### src/rtl/uart_pkg.sv
// Shared UART definitions: frame constants common to the transmitter and the existing receiver,
// plus the transmitter state encoding.
package uart_pkg;

  localparam int unsigned DATA_BITS    = 8;
  localparam int unsigned CLKS_PER_BIT = 16;

  typedef enum logic [1:0] {
    IDLE  = 2'd0,
    START = 2'd1,
    DATA  = 2'd2,
    STOP  = 2'd3
  } tx_state_e;

endpackage

### src/rtl/uart_tx_fifo.sv
// Transmit byte buffer: first-word-fall-through FIFO with an explicit occupancy counter.
// Pushes while full and pops while empty are ignored.
module uart_tx_fifo #(
  parameter int unsigned Depth = 4,
  parameter int unsigned Width = 8
) (
  input  logic             clk,
  input  logic             reset,
  input  logic             push,
  input  logic [Width-1:0] din,
  input  logic             pop,
  output logic [Width-1:0] dout,
  output logic             full,
  output logic             empty
);

  localparam int unsigned PtrW = (Depth > 1) ? $clog2(Depth) : 1;
  localparam int unsigned CntW = PtrW + 1;
  localparam logic [CntW-1:0] CntFull = CntW'(Depth);

  logic [Width-1:0] mem_q [Depth];
  logic [Width-1:0] mem_d [Depth];
  logic [PtrW-1:0]  wr_ptr_q, wr_ptr_d;
  logic [PtrW-1:0]  rd_ptr_q, rd_ptr_d;
  logic [CntW-1:0]  count_q, count_d;
  logic             do_push, do_pop;

  assign full    = (count_q == CntFull);
  assign empty   = (count_q == '0);
  assign dout    = mem_q[rd_ptr_q];
  assign do_push = push & ~full;
  assign do_pop  = pop & ~empty;

  // Pointers wrap naturally because Depth is a power of two.
  always_comb begin
    mem_d    = mem_q;
    wr_ptr_d = wr_ptr_q;
    rd_ptr_d = rd_ptr_q;
    count_d  = count_q;
    if (do_push) begin
      mem_d[wr_ptr_q] = din;
      wr_ptr_d        = wr_ptr_q + 1'b1;
    end
    if (do_pop) begin
      rd_ptr_d = rd_ptr_q + 1'b1;
    end
    unique case ({do_push, do_pop})
      2'b10:   count_d = count_q + 1'b1;
      2'b01:   count_d = count_q - 1'b1;
      default: count_d = count_q;
    endcase
  end

  always_ff @(posedge clk) begin
    if (reset) begin
      for (int i = 0; i < int'(Depth); i++) begin
        mem_q[i] <= '0;
      end
      wr_ptr_q <= '0;
      rd_ptr_q <= '0;
      count_q  <= '0;
    end else begin
      mem_q    <= mem_d;
      wr_ptr_q <= wr_ptr_d;
      rd_ptr_q <= rd_ptr_d;
      count_q  <= count_d;
    end
  end

endmodule

### src/rtl/uart_tx.sv
// UART transmitter: buffered 8N1 framing. The line output is registered from the current state,
// so tx trails the FSM by one cycle while every bit is still held CLKS_PER_BIT cycles.
module uart_tx #(
  parameter int unsigned CLKS_PER_BIT = uart_pkg::CLKS_PER_BIT,
  parameter int unsigned FIFO_DEPTH   = 4
) (
  input  logic       clk,
  input  logic       reset,
  input  logic [7:0] data,
  input  logic       send,
  output logic       ready,
  output logic       tx,
  output logic       busy
);

  import uart_pkg::*;

  localparam int unsigned CntW = (CLKS_PER_BIT > 1) ? $clog2(CLKS_PER_BIT) : 1;
  localparam logic [CntW-1:0] CntMax = CntW'(CLKS_PER_BIT - 1);
  localparam logic [2:0] IdxLast = 3'(DATA_BITS - 1);

  tx_state_e       state_q, state_d;
  logic [CntW-1:0] cnt_q, cnt_d;
  logic [2:0]      idx_q, idx_d;
  logic [7:0]      shift_q, shift_d;
  logic            tx_q, tx_d;

  logic       fifo_push, fifo_pop;
  logic       fifo_full, fifo_empty;
  logic [7:0] fifo_dout;
  logic       cnt_wrap;

  assign ready     = ~fifo_full;
  assign fifo_push = send & ready;
  assign cnt_wrap  = (cnt_q == CntMax);
  assign busy      = (state_q != IDLE) | ~fifo_empty;
  assign tx        = tx_q;

  uart_tx_fifo #(
    .Depth(FIFO_DEPTH),
    .Width(DATA_BITS)
  ) u_fifo (
    .clk  (clk),
    .reset(reset),
    .push (fifo_push),
    .din  (data),
    .pop  (fifo_pop),
    .dout (fifo_dout),
    .full (fifo_full),
    .empty(fifo_empty)
  );

  always_comb begin
    state_d  = state_q;
    cnt_d    = cnt_q;
    idx_d    = idx_q;
    shift_d  = shift_q;
    fifo_pop = 1'b0;
    if (state_q != IDLE) begin
      cnt_d = cnt_wrap ? '0 : cnt_q + 1'b1;
    end
    unique case (state_q)
      IDLE: begin
        if (!fifo_empty) begin
          fifo_pop = 1'b1;
          shift_d  = fifo_dout;
          state_d  = START;
        end
      end
      START: begin
        if (cnt_wrap) begin
          idx_d   = '0;
          state_d = DATA;
        end
      end
      DATA: begin
        if (cnt_wrap) begin
          shift_d = {1'b0, shift_q[7:1]};
          idx_d   = idx_q + 1'b1;
          if (idx_q == IdxLast) begin
            state_d = STOP;
          end
        end
      end
      STOP: begin
        // Chain straight into the next frame when a byte is waiting.
        if (cnt_wrap) begin
          if (!fifo_empty) begin
            fifo_pop = 1'b1;
            shift_d  = fifo_dout;
            state_d  = START;
          end else begin
            state_d = IDLE;
          end
        end
      end
      default: state_d = IDLE;
    endcase
  end

  always_comb begin
    tx_d = 1'b1;
    case (state_q)
      START:   tx_d = 1'b0;
      DATA:    tx_d = shift_q[0];
      default: tx_d = 1'b1;
    endcase
  end

  always_ff @(posedge clk) begin
    if (reset) begin
      state_q <= IDLE;
      cnt_q   <= '0;
      idx_q   <= '0;
      shift_q <= '0;
      tx_q    <= 1'b1;
    end else begin
      state_q <= state_d;
      cnt_q   <= cnt_d;
      idx_q   <= idx_d;
      shift_q <= shift_d;
      tx_q    <= tx_d;
    end
  end

endmodule

### config.mk
export PLATFORM = ihp-sg13g2
export DESIGN_NAME = uart_tx
export DESIGN_NICKNAME = d
export VERILOG_FILES = /design/src/rtl/uart_pkg.sv /design/src/rtl/uart_tx_fifo.sv /design/src/rtl/uart_tx.sv
export SDC_FILE = /design/constraint.sdc
export NUM_CORES = 1
export LEC_CHECK = 0
export BUFFER_PORTS_ARGS = -buffer_cell sg13g2_buf_4
export CAP_MARGIN = 20
export CORE_ASPECT_RATIO = 0.6
export CORE_MARGIN = 24
export CORE_UTILIZATION = 55
export DETAILED_ROUTE_END_ITERATION = 8
export PLACE_DENSITY = 0.75
export SETUP_SLACK_MARGIN = 0.1
export SYNTH_ARGS = -nofsm -noshare
export SYNTH_HDL_FRONTEND = slang
export SYNTH_HIERARCHICAL = 1
export SYNTH_SLANG_ARGS = --single-unit
### constraint.sdc
create_clock -name clk -period 1.5 [get_ports clk]
set_input_delay 0.3 -clock clk [delete_from_list [all_inputs] [get_ports clk]]
set_output_delay 0.3 -clock clk [all_outputs]
set_load 0.02 [all_outputs]
==> results of run 1 <==
power by group through the flow:
stage | clock network [mW] | registers (mW) | logic, mW
after floorplan | 0 | 2.18 | 0.245
after global placement | 0 | 2.19 | 0.303
after detailed placement | 0 | 2.19 | 0.307
after CTS | 1.29 | 2.17 | 0.309
after global routing | 1.35 | 2.18 | 0.350
final | 1.27 | 2.17 | 0.318
cell type report:
type / count / area [um2] / share of cell area (%)
Clock buffer: 17 / 392 / 5.83
Tie cell: 57 / 414 / 6.15
Inverter: 5 / 27.2 / 0.405
Timing Repair Buffer: 45 / 446 / 6.63
Sequential cell: 57 / 2790 / 41.5
Clock inverter: 7 / 38.1 / 0.566
Multi-Input combinational cell: 237 / 2620 / 38.9
state kept, by name, summed over array words and instances, names as in the netlist:
register and cells:
u_fifo/mem_q 32, shift_q 8, cnt_q 4, idx_q 3, u_fifo/count_q 3, state_q 2
u_fifo/rd_ptr_q 2, u_fifo/wr_ptr_q 2, tx 1
placed cells by master (no fill, tap or decap), drive strengths merged, types with 6 or more instances in the layout:
cell type / n
a21oi: 37
and2: 12
buf: 62
dfrbpq: 57
inv: 12
mux2: 24
mux4: 8
nand2: 56
nand2b: 6
nand3: 6
nor2: 15
nor2b: 28
o21ai: 12
tiehi: 57
through the flow:
stage | cells | setup slack (ns) | hold WS (ns) | util (%) | cell area (um2)
4_1_cts | 424 | 0.137 | 0.142 | 67.6 | 6700
3_3_place_gp | 400 | 0.183 | 0.287 | 63.2 | 6260
3_5_place_dp | 400 | 0.158 | 0.290 | 63.2 | 6260
2_1_floorplan | 376 | 0.206 | 0.277 | - | 6080
6_report | 425 | 0.177 | 0.155 | 67.9 | 6730
5_1_grt | 425 | 0.0927 | 0.138 | 67.9 | 6730
how the worst max path moves through the flow:
stage,from,to,slack (ns)
2_1_floorplan,u_fifo/count_q[0],u_fifo/mem_q[25],0.21
3_3_place_gp,u_fifo/count_q[1],u_fifo/count_q[2],0.18
3_5_place_dp,cnt_q[1],u_fifo/count_q[0],0.16
4_1_cts,cnt_q[1],u_fifo/count_q[0],0.14
5_1_grt,u_fifo/count_q[2],busy,0.09
6_report,u_fifo/count_q[2],busy,0.18
kinds of logic after synthesis:
family	after synthesis	synth area share (%)
multiplexers	32	13.0
AO/OA/AOI/OAI	56	9.42
buffers and inverters	25	4.82
flip-flops	57	49.1
AND/OR/NAND/NOR	141	21.3
other	2	0.255
XOR/XNOR	8	2.04
per-layer routing:
layer | part of all wire, % | track usage, % | wire, um | vias up
Metal5 | 0 | 0 | 0 | -
Metal4 | 1.6 | 0.161 | 138 | 0
Metal3 | 48 | 9.74 | 4230 | 28
Metal2 | 50 | 12.7 | 4440 | 1028
Metal1 | - | - | - | 1293
worst reg2reg max path, delay by kind of cell (launching register included):
kind | cells | stage delay [ns]
AOI/OAI and AO/OA | 2 | 0.14
buffers and inverters | 1 | 0.16
DFF | 1 | 0.23
muxes | 1 | 0.10
and+or+nand+nor | 4 | 0.53
timing repair:
item                                    in CTS  in global routing
resized for setup                            1                  8
setup buffers                                0                  1
pin swaps                                    0                  1
endpoints found under the setup margin       1                 26
==> metrics.txt, run 1 <==
# TYPE chip_impl_metric gauge
chip_impl_info{name="outcome",value="finished, violations left"} 1
chip_impl_info{name="failed_checks",value="max-fanout violations"} 1
chip_impl_metric{name="design.die.area",unit="mm2"} 0.0227
chip_impl_metric{name="slew_violations",unit=""} 0
chip_impl_metric{name="detail_route.vias_per_cell",unit=""} 5.53
chip_impl_metric{name="clock_power_share",unit="%"} 33.7
chip_impl_metric{name="worst_skew",unit="ns"} 0.00459
chip_impl_metric{name="fp.dieH",unit="um"} 127
chip_impl_metric{name="min_path_cells",unit=""} 3
chip_impl_metric{name="worst_setup_hold_path_clk_slew",unit="ns"} 0.03
chip_impl_metric{name="powerDensity",unit="mW/mm2"} 558
chip_impl_metric{name="grt_util_all_layers",unit="%"} 5.56
chip_impl_metric{name="seq_power_share",unit="%"} 57.8
chip_impl_metric{name="intPower",unit="mW"} 3.11
chip_impl_metric{name="worstMarginPinSlew",unit="ns"} 0.221
chip_impl_metric{name="gp_congestion",unit=""} 0.454
chip_impl_metric{name="synth.lib_cells_used.distinct",unit=""} 35
chip_impl_metric{name="timing.critical_path.buf_inv",unit=""} 2
chip_impl_info{name="path_class",value="reg2out"} 1
chip_impl_metric{name="comb_power_share",unit="%"} 8.5
chip_impl_info{name="clock_tree_from_tritoncts",value="built"} 1
chip_impl_metric{name="timing.fmax",unit="MHz"} 756
chip_impl_metric{name="drv_fanout",unit=""} 1
chip_impl_info{name="post-synth-top-count-cell",value="sg13g2_dfrbpq_1"} 1
chip_impl_metric{name="io_buffers",unit=""} 13
chip_impl_metric{name="grt_max_degree",unit=""} 17
chip_impl_info{name="cp_cell_sequence",value="nor3_2 -> buf_1 -> nand2_1 -> buf_4"} 1
chip_impl_metric{name="cts-root-to-sink-buffers",unit=""} 2
chip_impl_info{name="grt_setup_unrepaired",value="true"} 1
chip_impl_metric{name="route.antenna.remaining_nets",unit=""} 0
chip_impl_info{name="ctsRootBufferMaster",value="sg13g2_buf_4"} 1
chip_impl_metric{name="required",unit="ns"} 1.20
chip_impl_metric{name="grt_residual_overflow",unit=""} 0
chip_impl_metric{name="antenna_found_initial",unit=""} 0
chip_impl_metric{name="routed_wirelength",unit="mm"} 8.81
chip_impl_metric{name="timing.final.crit_share",unit="%"} 88.2
chip_impl_info{name="hold_wc_startpoint",value="data[0]"} 1
chip_impl_metric{name="setup-tns-final",unit="ns"} 0
chip_impl_metric{name="drcViolationCount",unit=""} 0
chip_impl_metric{name="synth_cells",unit=""} 321
chip_impl_metric{name="area_growth_syn_to_layout",unit="%"} 18.4
chip_impl_metric{name="htree_levels",unit=""} 4
chip_impl_metric{name="core-area",unit="mm2"} 0.00991
chip_impl_metric{name="finalWorstPathRequiredPeriod",unit="ns"} 1.32
chip_impl_metric{name="drt-pass1-iter-count",unit=""} 4
chip_impl_metric{name="timing.reg2reg.setup_slack",unit="ns"} 0.21
chip_impl_metric{name="p_sw_share",unit="%"} 17.0
chip_impl_metric{name="dieWidth",unit="um"} 179
chip_impl_metric{name="start_util",unit="%"} 57.4
chip_impl_metric{name="ir_worst_vdd",unit="V"} 0.00785
chip_impl_info{name="post_synth_main_area_contributors",value="sg13g2_dfrbpq_1 49%, sg13g2_mux2_1 7.7%, sg13g2_nand2_1 7.0%"} 1
chip_impl_info{name="synth_top_cell_by_area",value="sg13g2_dfrbpq_1"} 1
chip_impl_metric{name="synth_largest_type_area_fraction",unit="%"} 49.1
chip_impl_info{name="postSynth.topFlopCell",value="sg13g2_dfrbpq_1"} 1
chip_impl_metric{name="ys_seq_area_share",unit="%"} 49.1
chip_impl_info{name="critPathTopFamily",value="flip-flops"} 1
chip_impl_metric{name="worst-endpoint-arrival",unit="ns"} 1.02
chip_impl_metric{name="power.static_leakage",unit="nW"} 237
chip_impl_metric{name="half_perimeter_wire_length_of_the_detailed_placement_result",unit="mm"} 6.48
chip_impl_metric{name="design.final.nets",unit=""} 431
chip_impl_metric{name="cts_inserted_buffers",unit=""} 17
chip_impl_metric{name="layout-drive-gt1-share",unit="%"} 11.1
chip_impl_metric{name="finalHoldViolations",unit=""} 0
chip_impl_metric{name="post_cts_hold_fix_bufs",unit=""} 0
chip_impl_metric{name="syn-mean-instance-area",unit="um2"} 17.7
chip_impl_info{name="netlist_top_cells_count",value="57 x sg13g2_dfrbpq_1, 55 x sg13g2_nand2_1, 37 x sg13g2_a21oi_1"} 1
chip_impl_metric{name="max_cap_violations",unit=""} 0
chip_impl_info{name="crit_path_top_delay_cell",value="sg13g2_dfrbpq_1"} 1
chip_impl_metric{name="clock_sinks",unit=""} 57
chip_impl_info{name="end_of_the_worst_register_to_register_path",value="u_fifo/count_q[0]"} 1
chip_impl_metric{name="num-fill-cells",unit=""} 459
chip_impl_metric{name="yosys_warnings",unit=""} 4
chip_impl_metric{name="critical-path-max-stage-delay",unit="ns"} 0.24
chip_impl_metric{name="design.portCount",unit=""} 14
chip_impl_info{name="critical_path_capture_point_type",value="output pin"} 1
chip_impl_metric{name="worst-path-stages",unit=""} 4
chip_impl_metric{name="mappedNetlistArea",unit="mm2"} 0.00568
chip_impl_info{name="min_to",value="u_fifo/mem_q[16]"} 1
chip_impl_metric{name="clk-insertion-delay-late",unit="ns"} 0.32
chip_impl_metric{name="vias",unit=""} 2349
chip_impl_metric{name="ff2ff_path_depth",unit=""} 8
chip_impl_info{name="hp-class",value="in2reg"} 1
chip_impl_info{name="worstReg2RegStart",value="cnt_q[1]"} 1
chip_impl_metric{name="grt_first_pass_wirelength",unit="mm"} 14.3
chip_impl_metric{name="number_of_drc_markers_in_iteration_0",unit=""} 98
chip_impl_metric{name="core.rowCount",unit=""} 20
chip_impl_metric{name="total_power_consumption_of_the_routed_design",unit="mW"} 3.75
chip_impl_metric{name="tapcell.inserted",unit=""} 0
chip_impl_metric{name="wl_per_cell",unit="um"} 20.7
chip_impl_metric{name="synth_seq_cells",unit=""} 57
chip_impl_metric{name="via_count_of_the_first_global_routing_pass",unit=""} 2447
chip_impl_info{name="timing.critical_path.from_type",value="register"} 1
chip_impl_metric{name="slew_headroom",unit="%"} 91.2
chip_impl_metric{name="report.final.setup_viol",unit=""} 0
chip_impl_metric{name="crit_path_max_fo",unit=""} 7
chip_impl_metric{name="antenna_cells_inserted",unit=""} 0
chip_impl_metric{name="switching_power",unit="mW"} 0.640
No activity file was read; power rests on OpenSTA's default activity.
==> run 2, diff against run 1 <==
--- a/config.mk
+++ b/config.mk
@@ -7,12 +7,16 @@
 export LEC_CHECK = 0
 export BUFFER_PORTS_ARGS = -buffer_cell sg13g2_buf_4
 export CAP_MARGIN = 20
+export CELL_PAD_IN_SITES_DETAIL_PLACEMENT = 1
+export CELL_PAD_IN_SITES_GLOBAL_PLACEMENT = 1
 export CORE_ASPECT_RATIO = 0.6
 export CORE_MARGIN = 24
-export CORE_UTILIZATION = 55
+export CORE_UTILIZATION = 50
 export DETAILED_ROUTE_END_ITERATION = 8
-export PLACE_DENSITY = 0.75
+export PLACE_DENSITY_LB_ADDON = 0.1
+export REMOVE_ABC_BUFFERS = 1
 export SETUP_SLACK_MARGIN = 0.1
+export SLEW_MARGIN = 40
 export SYNTH_ARGS = -nofsm -noshare
 export SYNTH_HDL_FRONTEND = slang
 export SYNTH_HIERARCHICAL = 1
==> metrics.txt, run 2 (same netlist as run 1, synthesis figures left out) <==
# TYPE chip_impl_metric gauge
chip_impl_info{name="outcome",value="finished, violations left"} 1
chip_impl_info{name="failed_checks",value="max-fanout violations"} 1
chip_impl_metric{name="layout-drive-gt1-share",unit="%"} 9.93
chip_impl_metric{name="power.static_leakage",unit="nW"} 248
chip_impl_metric{name="timing.final.crit_share",unit="%"} 88.2
chip_impl_metric{name="ir_worst_vdd",unit="V"} 0.00728
chip_impl_metric{name="worst-endpoint-arrival",unit="ns"} 1.53
chip_impl_metric{name="report.final.setup_viol",unit=""} 0
chip_impl_metric{name="max_ffs_per_register",unit=""} 32
chip_impl_metric{name="worstMarginPinSlew",unit="ns"} 0.377
chip_impl_metric{name="slew_violations",unit=""} 0
chip_impl_info{name="cp_cell_sequence",value="and4_1 -> a21oi_1 -> nor2_2 -> buf_1 -> nand2b_1 -> o21ai_1 -> mux2_1 -> nor2_1"} 1
chip_impl_metric{name="half_perimeter_wire_length_of_the_detailed_placement_result",unit="mm"} 7.66
chip_impl_metric{name="area_growth_syn_to_layout",unit="%"} 19.1
chip_impl_metric{name="grt_max_degree",unit=""} 17
chip_impl_metric{name="finalHoldViolations",unit=""} 0
chip_impl_metric{name="timing.fmax",unit="MHz"} 756
chip_impl_metric{name="min_path_cells",unit=""} 2
chip_impl_metric{name="drt-pass1-iter-count",unit=""} 4
chip_impl_metric{name="crit_path_max_fo",unit=""} 8
chip_impl_metric{name="setup-tns-final",unit="ns"} 0
chip_impl_info{name="leading_registers_by_flop_count",value="u_fifo/mem_q x32, shift_q x8, cnt_q x4"} 1
chip_impl_metric{name="ff2ff_path_depth",unit=""} 8
chip_impl_metric{name="design.die.area",unit="mm2"} 0.0242
chip_impl_info{name="hold_wc_startpoint",value="reset"} 1
chip_impl_metric{name="detail_route.vias_per_cell",unit=""} 5.71
chip_impl_metric{name="dieWidth",unit="um"} 186
chip_impl_info{name="min_to",value="u_fifo/mem_q[2]"} 1
chip_impl_metric{name="required",unit="ns"} 1.71
chip_impl_metric{name="vias",unit=""} 2474
chip_impl_metric{name="number_of_drc_markers_in_iteration_0",unit=""} 133
chip_impl_info{name="registers.top_by_ff_count",value="u_fifo/mem_q"} 1
chip_impl_metric{name="slew_headroom",unit="%"} 85.0
chip_impl_metric{name="finalWorstPathRequiredPeriod",unit="ns"} 1.32
chip_impl_info{name="crit_path_top_delay_cell",value="sg13g2_and4_1"} 1
chip_impl_metric{name="antenna_cells_inserted",unit=""} 0
chip_impl_info{name="mostFrequentLayoutCell",value="sg13g2_tiehi"} 1
chip_impl_metric{name="clk-insertion-delay-late",unit="ns"} 0.33
chip_impl_metric{name="powerDensity",unit="mW/mm2"} 560
chip_impl_metric{name="grt_residual_overflow",unit=""} 0
chip_impl_metric{name="antenna_found_initial",unit=""} 0
chip_impl_metric{name="gp_congestion",unit=""} 0.442
chip_impl_info{name="timing.critical_path.from_type",value="register"} 1
chip_impl_metric{name="post_cts_hold_fix_bufs",unit=""} 0
chip_impl_metric{name="worst_setup_hold_path_clk_slew",unit="ns"} 0.03
chip_impl_info{name="path_class",value="reg2reg"} 1
chip_impl_metric{name="numPlacedInstances",unit=""} 400
chip_impl_info{name="worstReg2RegStart",value="cnt_q[1]"} 1
chip_impl_metric{name="tapcell.inserted",unit=""} 0
chip_impl_metric{name="route.antenna.remaining_nets",unit=""} 0
chip_impl_metric{name="cts-root-to-sink-buffers",unit=""} 2
chip_impl_metric{name="cts_inserted_buffers",unit=""} 17
chip_impl_info{name="ctsRootBufferMaster",value="sg13g2_buf_4"} 1
chip_impl_metric{name="design.final.nets",unit=""} 439
chip_impl_info{name="end_of_the_worst_register_to_register_path",value="u_fifo/count_q[1]"} 1
chip_impl_metric{name="via_count_of_the_first_global_routing_pass",unit=""} 2629
chip_impl_metric{name="layoutNonFillerInstCount",unit=""} 433
chip_impl_metric{name="drcViolationCount",unit=""} 0
chip_impl_metric{name="drv_fanout",unit=""} 1
chip_impl_metric{name="clock_sinks",unit=""} 57
chip_impl_info{name="critical_path_capture_point_type",value="register"} 1
chip_impl_metric{name="critical-path-max-stage-delay",unit="ns"} 0.25
chip_impl_metric{name="io_buffers",unit=""} 13
chip_impl_metric{name="timing.hold.ws",unit="ns"} 0.138
chip_impl_info{name="clock_tree_from_tritoncts",value="built"} 1
chip_impl_metric{name="final_core_occ",unit="%"} 62.1
chip_impl_metric{name="routed_wirelength",unit="mm"} 10.7
chip_impl_metric{name="worst_skew",unit="ns"} 0.00439
chip_impl_metric{name="htree_levels",unit=""} 4
chip_impl_metric{name="start_util",unit="%"} 52.1
chip_impl_metric{name="timing.reg2reg.setup_slack",unit="ns"} 0.18
chip_impl_metric{name="grt_first_pass_wirelength",unit="mm"} 17.0
chip_impl_metric{name="fp.dieH",unit="um"} 131
chip_impl_metric{name="core.rowCount",unit=""} 21
chip_impl_info{name="layout.cells.most_common_list",value="57 x sg13g2_tiehi, 56 x sg13g2_dfrbpq_1, 55 x sg13g2_nand2_1"} 1
chip_impl_metric{name="design.portCount",unit=""} 14
chip_impl_metric{name="core-area",unit="mm2"} 0.0109
chip_impl_metric{name="num-fill-cells",unit=""} 713
chip_impl_info{name="hp-class",value="in2reg"} 1
chip_impl_info{name="grt_setup_unrepaired",value="true"} 1
chip_impl_metric{name="grt_util_all_layers",unit="%"} 6.23
chip_impl_metric{name="wl_per_cell",unit="um"} 24.8
chip_impl_metric{name="max_cap_violations",unit=""} 0
## run 2: cell types whose count changed in the layout (fill, tap and decap cells not counted)
cell            change
sg13g2_a21oi_1      +1
sg13g2_a21oi_2      -1
sg13g2_and4_1       +1
sg13g2_and4_2       -1
sg13g2_buf_1       +11
sg13g2_buf_2        -1
sg13g2_buf_4        -2
sg13g2_nor2_1       -1
sg13g2_nor2_2       +1
## run 2: final cells by class
cell class,instances,area (um2),share of cell area [%]
Inverter,5,27.2,0.402
Clock buffer,17,392,5.79
Tie cell,57,414,6.11
Sequential cell,57,2790,41.3
Timing Repair Buffer,53,488,7.21
Multi-Input combinational cell,237,2610,38.6
Clock inverter,7,38.1,0.563
## run 2: where the power goes
part,internal (mW),switching [mW]
clock network,0.816,0.464
logic,0.167,0.168
registers,2.14,0.0351
total,3.12,0.668
## run 2: per-layer routing
layer	vias to the layer above	GRT usage (%)	routed length (um)
Metal1	1309	-	-
Metal4	0	0	207
Metal5	-	0	0
Metal2	1125	14.8	5810
Metal3	40	10.5	4730
## run 2: worst max-delay path, delay by kind of cell, from the launching register on
kind                   cells  cell delay (ns)
multiplexers               1             0.11
flip-flops                 1             0.23
AO/OA/AOI/OAI              2             0.22
AND/OR/NAND/NOR            4             0.54
buffers and inverters      1             0.11
## run 2: repair_timing
action,CTS,global route
setup buffers,0,9
pin swaps,0,1
setup endpoints to repair,4,15
gates resized for setup,1,4
## run 2: worst max-delay path by stage
stage | startpoint | to | slack, ns | cells past startpoint
after floorplan | u_fifo/count_q[0] | u_fifo/mem_q[24] | 0.10 | 6
after global placement | cnt_q[1] | u_fifo/count_q[1] | 0.12 | 7
after detailed placement | cnt_q[1] | u_fifo/count_q[1] | 0.09 | 7
after CTS | cnt_q[1] | u_fifo/count_q[1] | 0.07 | 7
after global routing | cnt_q[1] | u_fifo/count_q[1] | 0.07 | 7
final | cnt_q[1] | u_fifo/count_q[1] | 0.18 | 8
## run 2: metrics by stage
| stage | instance area [um2] | power, mW | worst slack, ns |
|---|---|---|---|
| after global routing | 6770 | 3.93 | 0.0685 |
| after detailed placement | 6250 | 2.50 | 0.0857 |
| after floorplan | 5840 | 2.39 | 0.100 |
| after CTS | 6690 | 3.79 | 0.0689 |
| after global placement | 6250 | 2.49 | 0.121 |
| final | 6770 | 3.79 | 0.176 |
==> run 3, diff against run 2 <==
--- a/config.mk
+++ b/config.mk
@@ -13,6 +13,7 @@
 export CORE_MARGIN = 24
 export CORE_UTILIZATION = 50
 export DETAILED_ROUTE_END_ITERATION = 8
+export MAX_ROUTING_LAYER = Metal4
 export PLACE_DENSITY_LB_ADDON = 0.1
 export REMOVE_ABC_BUFFERS = 1
 export SETUP_SLACK_MARGIN = 0.1
@@ -21,3 +22,4 @@
 export SYNTH_HDL_FRONTEND = slang
 export SYNTH_HIERARCHICAL = 1
 export SYNTH_SLANG_ARGS = --single-unit
+export TNS_END_PERCENT = 20
==> metrics.txt, run 3 (same netlist as run 1, synthesis figures left out) <==
# TYPE chip_impl_metric gauge
chip_impl_info{name="outcome",value="finished, violations left"} 1
chip_impl_info{name="failed_checks",value="max-fanout violations"} 1
chip_impl_metric{name="slew_violations",unit=""} 0
chip_impl_metric{name="layout.area.seq",unit="mm2"} 0.00279
chip_impl_metric{name="max_cap_violations",unit=""} 0
chip_impl_metric{name="post_cts_hold_fix_bufs",unit=""} 0
chip_impl_metric{name="power.static_leakage",unit="nW"} 249
chip_impl_metric{name="timing.hold.ws",unit="ns"} 0.136
chip_impl_metric{name="timing.fmax",unit="MHz"} 752
chip_impl_metric{name="final_core_occ",unit="%"} 61.9
chip_impl_metric{name="design.portCount",unit=""} 14
chip_impl_metric{name="setup-tns-final",unit="ns"} 0
chip_impl_metric{name="worst_skew",unit="ns"} 0.00459
chip_impl_metric{name="crit_path_max_fo",unit=""} 8
chip_impl_metric{name="layout-drive-gt1-share",unit="%"} 9.77
chip_impl_metric{name="worst-endpoint-arrival",unit="ns"} 1.54
chip_impl_metric{name="area_growth_syn_to_layout",unit="%"} 18.6
chip_impl_metric{name="antenna_found_initial",unit=""} 0
chip_impl_info{name="registers.top_by_ff_count",value="u_fifo/mem_q"} 1
chip_impl_metric{name="clock_sinks",unit=""} 57
chip_impl_metric{name="core-area",unit="mm2"} 0.0109
chip_impl_metric{name="worstMarginPinSlew",unit="ns"} 0.362
chip_impl_metric{name="tapcell.inserted",unit=""} 0
chip_impl_metric{name="worst_setup_hold_path_clk_slew",unit="ns"} 0.03
chip_impl_metric{name="finalInstanceArea",unit="mm2"} 0.00674
chip_impl_metric{name="number_of_drc_markers_in_iteration_0",unit=""} 176
chip_impl_metric{name="powerDensity",unit="mW/mm2"} 562
chip_impl_metric{name="antenna_cells_inserted",unit=""} 0
chip_impl_metric{name="gp_congestion",unit=""} 0.538
chip_impl_info{name="min_to",value="u_fifo/mem_q[2]"} 1
chip_impl_metric{name="drt-pass1-iter-count",unit=""} 4
chip_impl_metric{name="num-fill-cells",unit=""} 716
chip_impl_metric{name="vias",unit=""} 2469
chip_impl_metric{name="finalHoldViolations",unit=""} 0
chip_impl_metric{name="min_path_cells",unit=""} 2
chip_impl_info{name="hold_wc_startpoint",value="reset"} 1
chip_impl_metric{name="worst_slack",unit="ns"} 0.171
chip_impl_metric{name="area_of_combinational_cells_with_multiple_inputs",unit="mm2"} 0.00261
chip_impl_metric{name="report.final.setup_viol",unit=""} 0
chip_impl_metric{name="post_dp_cell_area",unit="mm2"} 0.00625
chip_impl_metric{name="grt_residual_overflow",unit=""} 0
chip_impl_info{name="clock_tree_from_tritoncts",value="built"} 1
chip_impl_metric{name="fp.dieH",unit="um"} 131
chip_impl_info{name="leading_registers_by_flop_count",value="u_fifo/mem_q x32, shift_q x8, cnt_q x4"} 1
chip_impl_metric{name="total_power_consumption_of_the_routed_design",unit="mW"} 3.79
chip_impl_metric{name="ff2ff_path_depth",unit=""} 8
chip_impl_info{name="hp-class",value="in2reg"} 1
chip_impl_metric{name="design.die.area",unit="mm2"} 0.0242
chip_impl_metric{name="start_util",unit="%"} 52.1
chip_impl_metric{name="cts-root-to-sink-buffers",unit=""} 2
chip_impl_info{name="mostFrequentLayoutCell",value="sg13g2_tiehi"} 1
chip_impl_info{name="timing.critical_path.from_type",value="register"} 1
chip_impl_metric{name="drv_fanout",unit=""} 1
chip_impl_metric{name="wl_per_cell",unit="um"} 24.9
chip_impl_metric{name="core.rowCount",unit=""} 21
chip_impl_info{name="layout.cells.most_common_list",value="57 x sg13g2_tiehi, 56 x sg13g2_dfrbpq_1, 55 x sg13g2_nand2_1"} 1
chip_impl_metric{name="max_ffs_per_register",unit=""} 32
chip_impl_metric{name="finalWorstPathRequiredPeriod",unit="ns"} 1.33
chip_impl_metric{name="required",unit="ns"} 1.71
chip_impl_metric{name="route.antenna.remaining_nets",unit=""} 0
chip_impl_metric{name="cts_inserted_buffers",unit=""} 17
chip_impl_metric{name="detail_route.vias_per_cell",unit=""} 5.74
chip_impl_metric{name="half_perimeter_wire_length_of_the_detailed_placement_result",unit="mm"} 7.66
chip_impl_metric{name="drcViolationCount",unit=""} 0
chip_impl_metric{name="clk-insertion-delay-late",unit="ns"} 0.33
chip_impl_info{name="path_class",value="reg2reg"} 1
chip_impl_metric{name="design.final.nets",unit=""} 436
chip_impl_info{name="critical_path_capture_point_type",value="register"} 1
chip_impl_metric{name="layoutNonFillerInstCount",unit=""} 430
chip_impl_metric{name="ir_worst_vdd",unit="V"} 0.00733
chip_impl_metric{name="grt_max_degree",unit=""} 17
chip_impl_metric{name="io_buffers",unit=""} 13
chip_impl_info{name="worstReg2RegStart",value="cnt_q[1]"} 1
chip_impl_info{name="ctsRootBufferMaster",value="sg13g2_buf_4"} 1
chip_impl_metric{name="grt_util_all_layers",unit="%"} 8.61
chip_impl_info{name="grt_setup_unrepaired",value="true"} 1
chip_impl_metric{name="slew_headroom",unit="%"} 85.6
chip_impl_metric{name="dieWidth",unit="um"} 186
chip_impl_metric{name="htree_levels",unit=""} 4
chip_impl_metric{name="worst_setup_slack_before_clock_tree_synthesis",unit="ns"} 0.0857
chip_impl_info{name="end_of_the_worst_register_to_register_path",value="u_fifo/count_q[1]"} 1
chip_impl_metric{name="timing.final.crit_share",unit="%"} 88.6
chip_impl_metric{name="grt_first_pass_wirelength",unit="mm"} 17.1
chip_impl_metric{name="numPlacedInstances",unit=""} 400
chip_impl_metric{name="via_count_of_the_first_global_routing_pass",unit=""} 2633
chip_impl_metric{name="routed_wirelength",unit="mm"} 10.7
chip_impl_metric{name="timing.reg2reg.setup_slack",unit="ns"} 0.17
==> run 3: cell count changes in the layout (fill, tap and decap cells not counted), sizes merged <==
cell  change
buf       -3
==> run 3: power breakdown <==
group	switching, mW	internal [mW]	total, mW
sequential	0.0352	2.14	2.17
clock	0.468	0.816	1.28
combinational	0.167	0.163	0.331
total	0.671	3.12	3.79
==> run 3: per-layer routing <==
layer   GRT usage [%]  vias to the layer above  wire (um)
Metal1              -                     1304          -
Metal2           14.8                     1120       5800
Metal3           10.6                       45       4750
Metal4              0                        0        160
Metal5              -                        -          0
==> run 3: worst max-delay path, stage by stage (launching register included) <==
cell and delay, ns:
sg13g2_dfrbpq_1 0.23, sg13g2_and4_1 0.25, sg13g2_a21oi_1 0.11, sg13g2_nor2_2 0.16
sg13g2_buf_1 0.11, sg13g2_nand2b_1 0.09, sg13g2_o21ai_1 0.11, sg13g2_mux2_1 0.12
sg13g2_nor2_1 0.03
==> run 3: worst max-delay path by stage <==
| stage | startpoint | end | slack [ns] | cells past startpoint |
|---|---|---|---|---|
| floorplan | u_fifo/count_q[0] | u_fifo/mem_q[24] | 0.10 | 6 |
| global placement | cnt_q[1] | u_fifo/count_q[1] | 0.12 | 7 |
| detailed placement | cnt_q[1] | u_fifo/count_q[1] | 0.09 | 7 |
| CTS | cnt_q[1] | u_fifo/count_q[1] | 0.07 | 7 |
| global route | cnt_q[1] | u_fifo/count_q[1] | 0.05 | 7 |
| finish | cnt_q[1] | u_fifo/count_q[1] | 0.17 | 8 |
==> run 3: final cells by class <==
cell class	count	share of cell area, %
Clock buffer	17	5.81
Clock inverter	7	0.565
Inverter	5	0.404
Multi-Input combinational cell	237	38.8
Sequential cell	57	41.4
Tie cell	57	6.14
Timing Repair Buffer	50	6.89
==> run 3: timing repair <==
action / CTS / global route
resized for setup: 1 / 3
pin swaps: 0 / 1
setup endpoints to repair: 4 / 15
setup buffers: 0 / 6
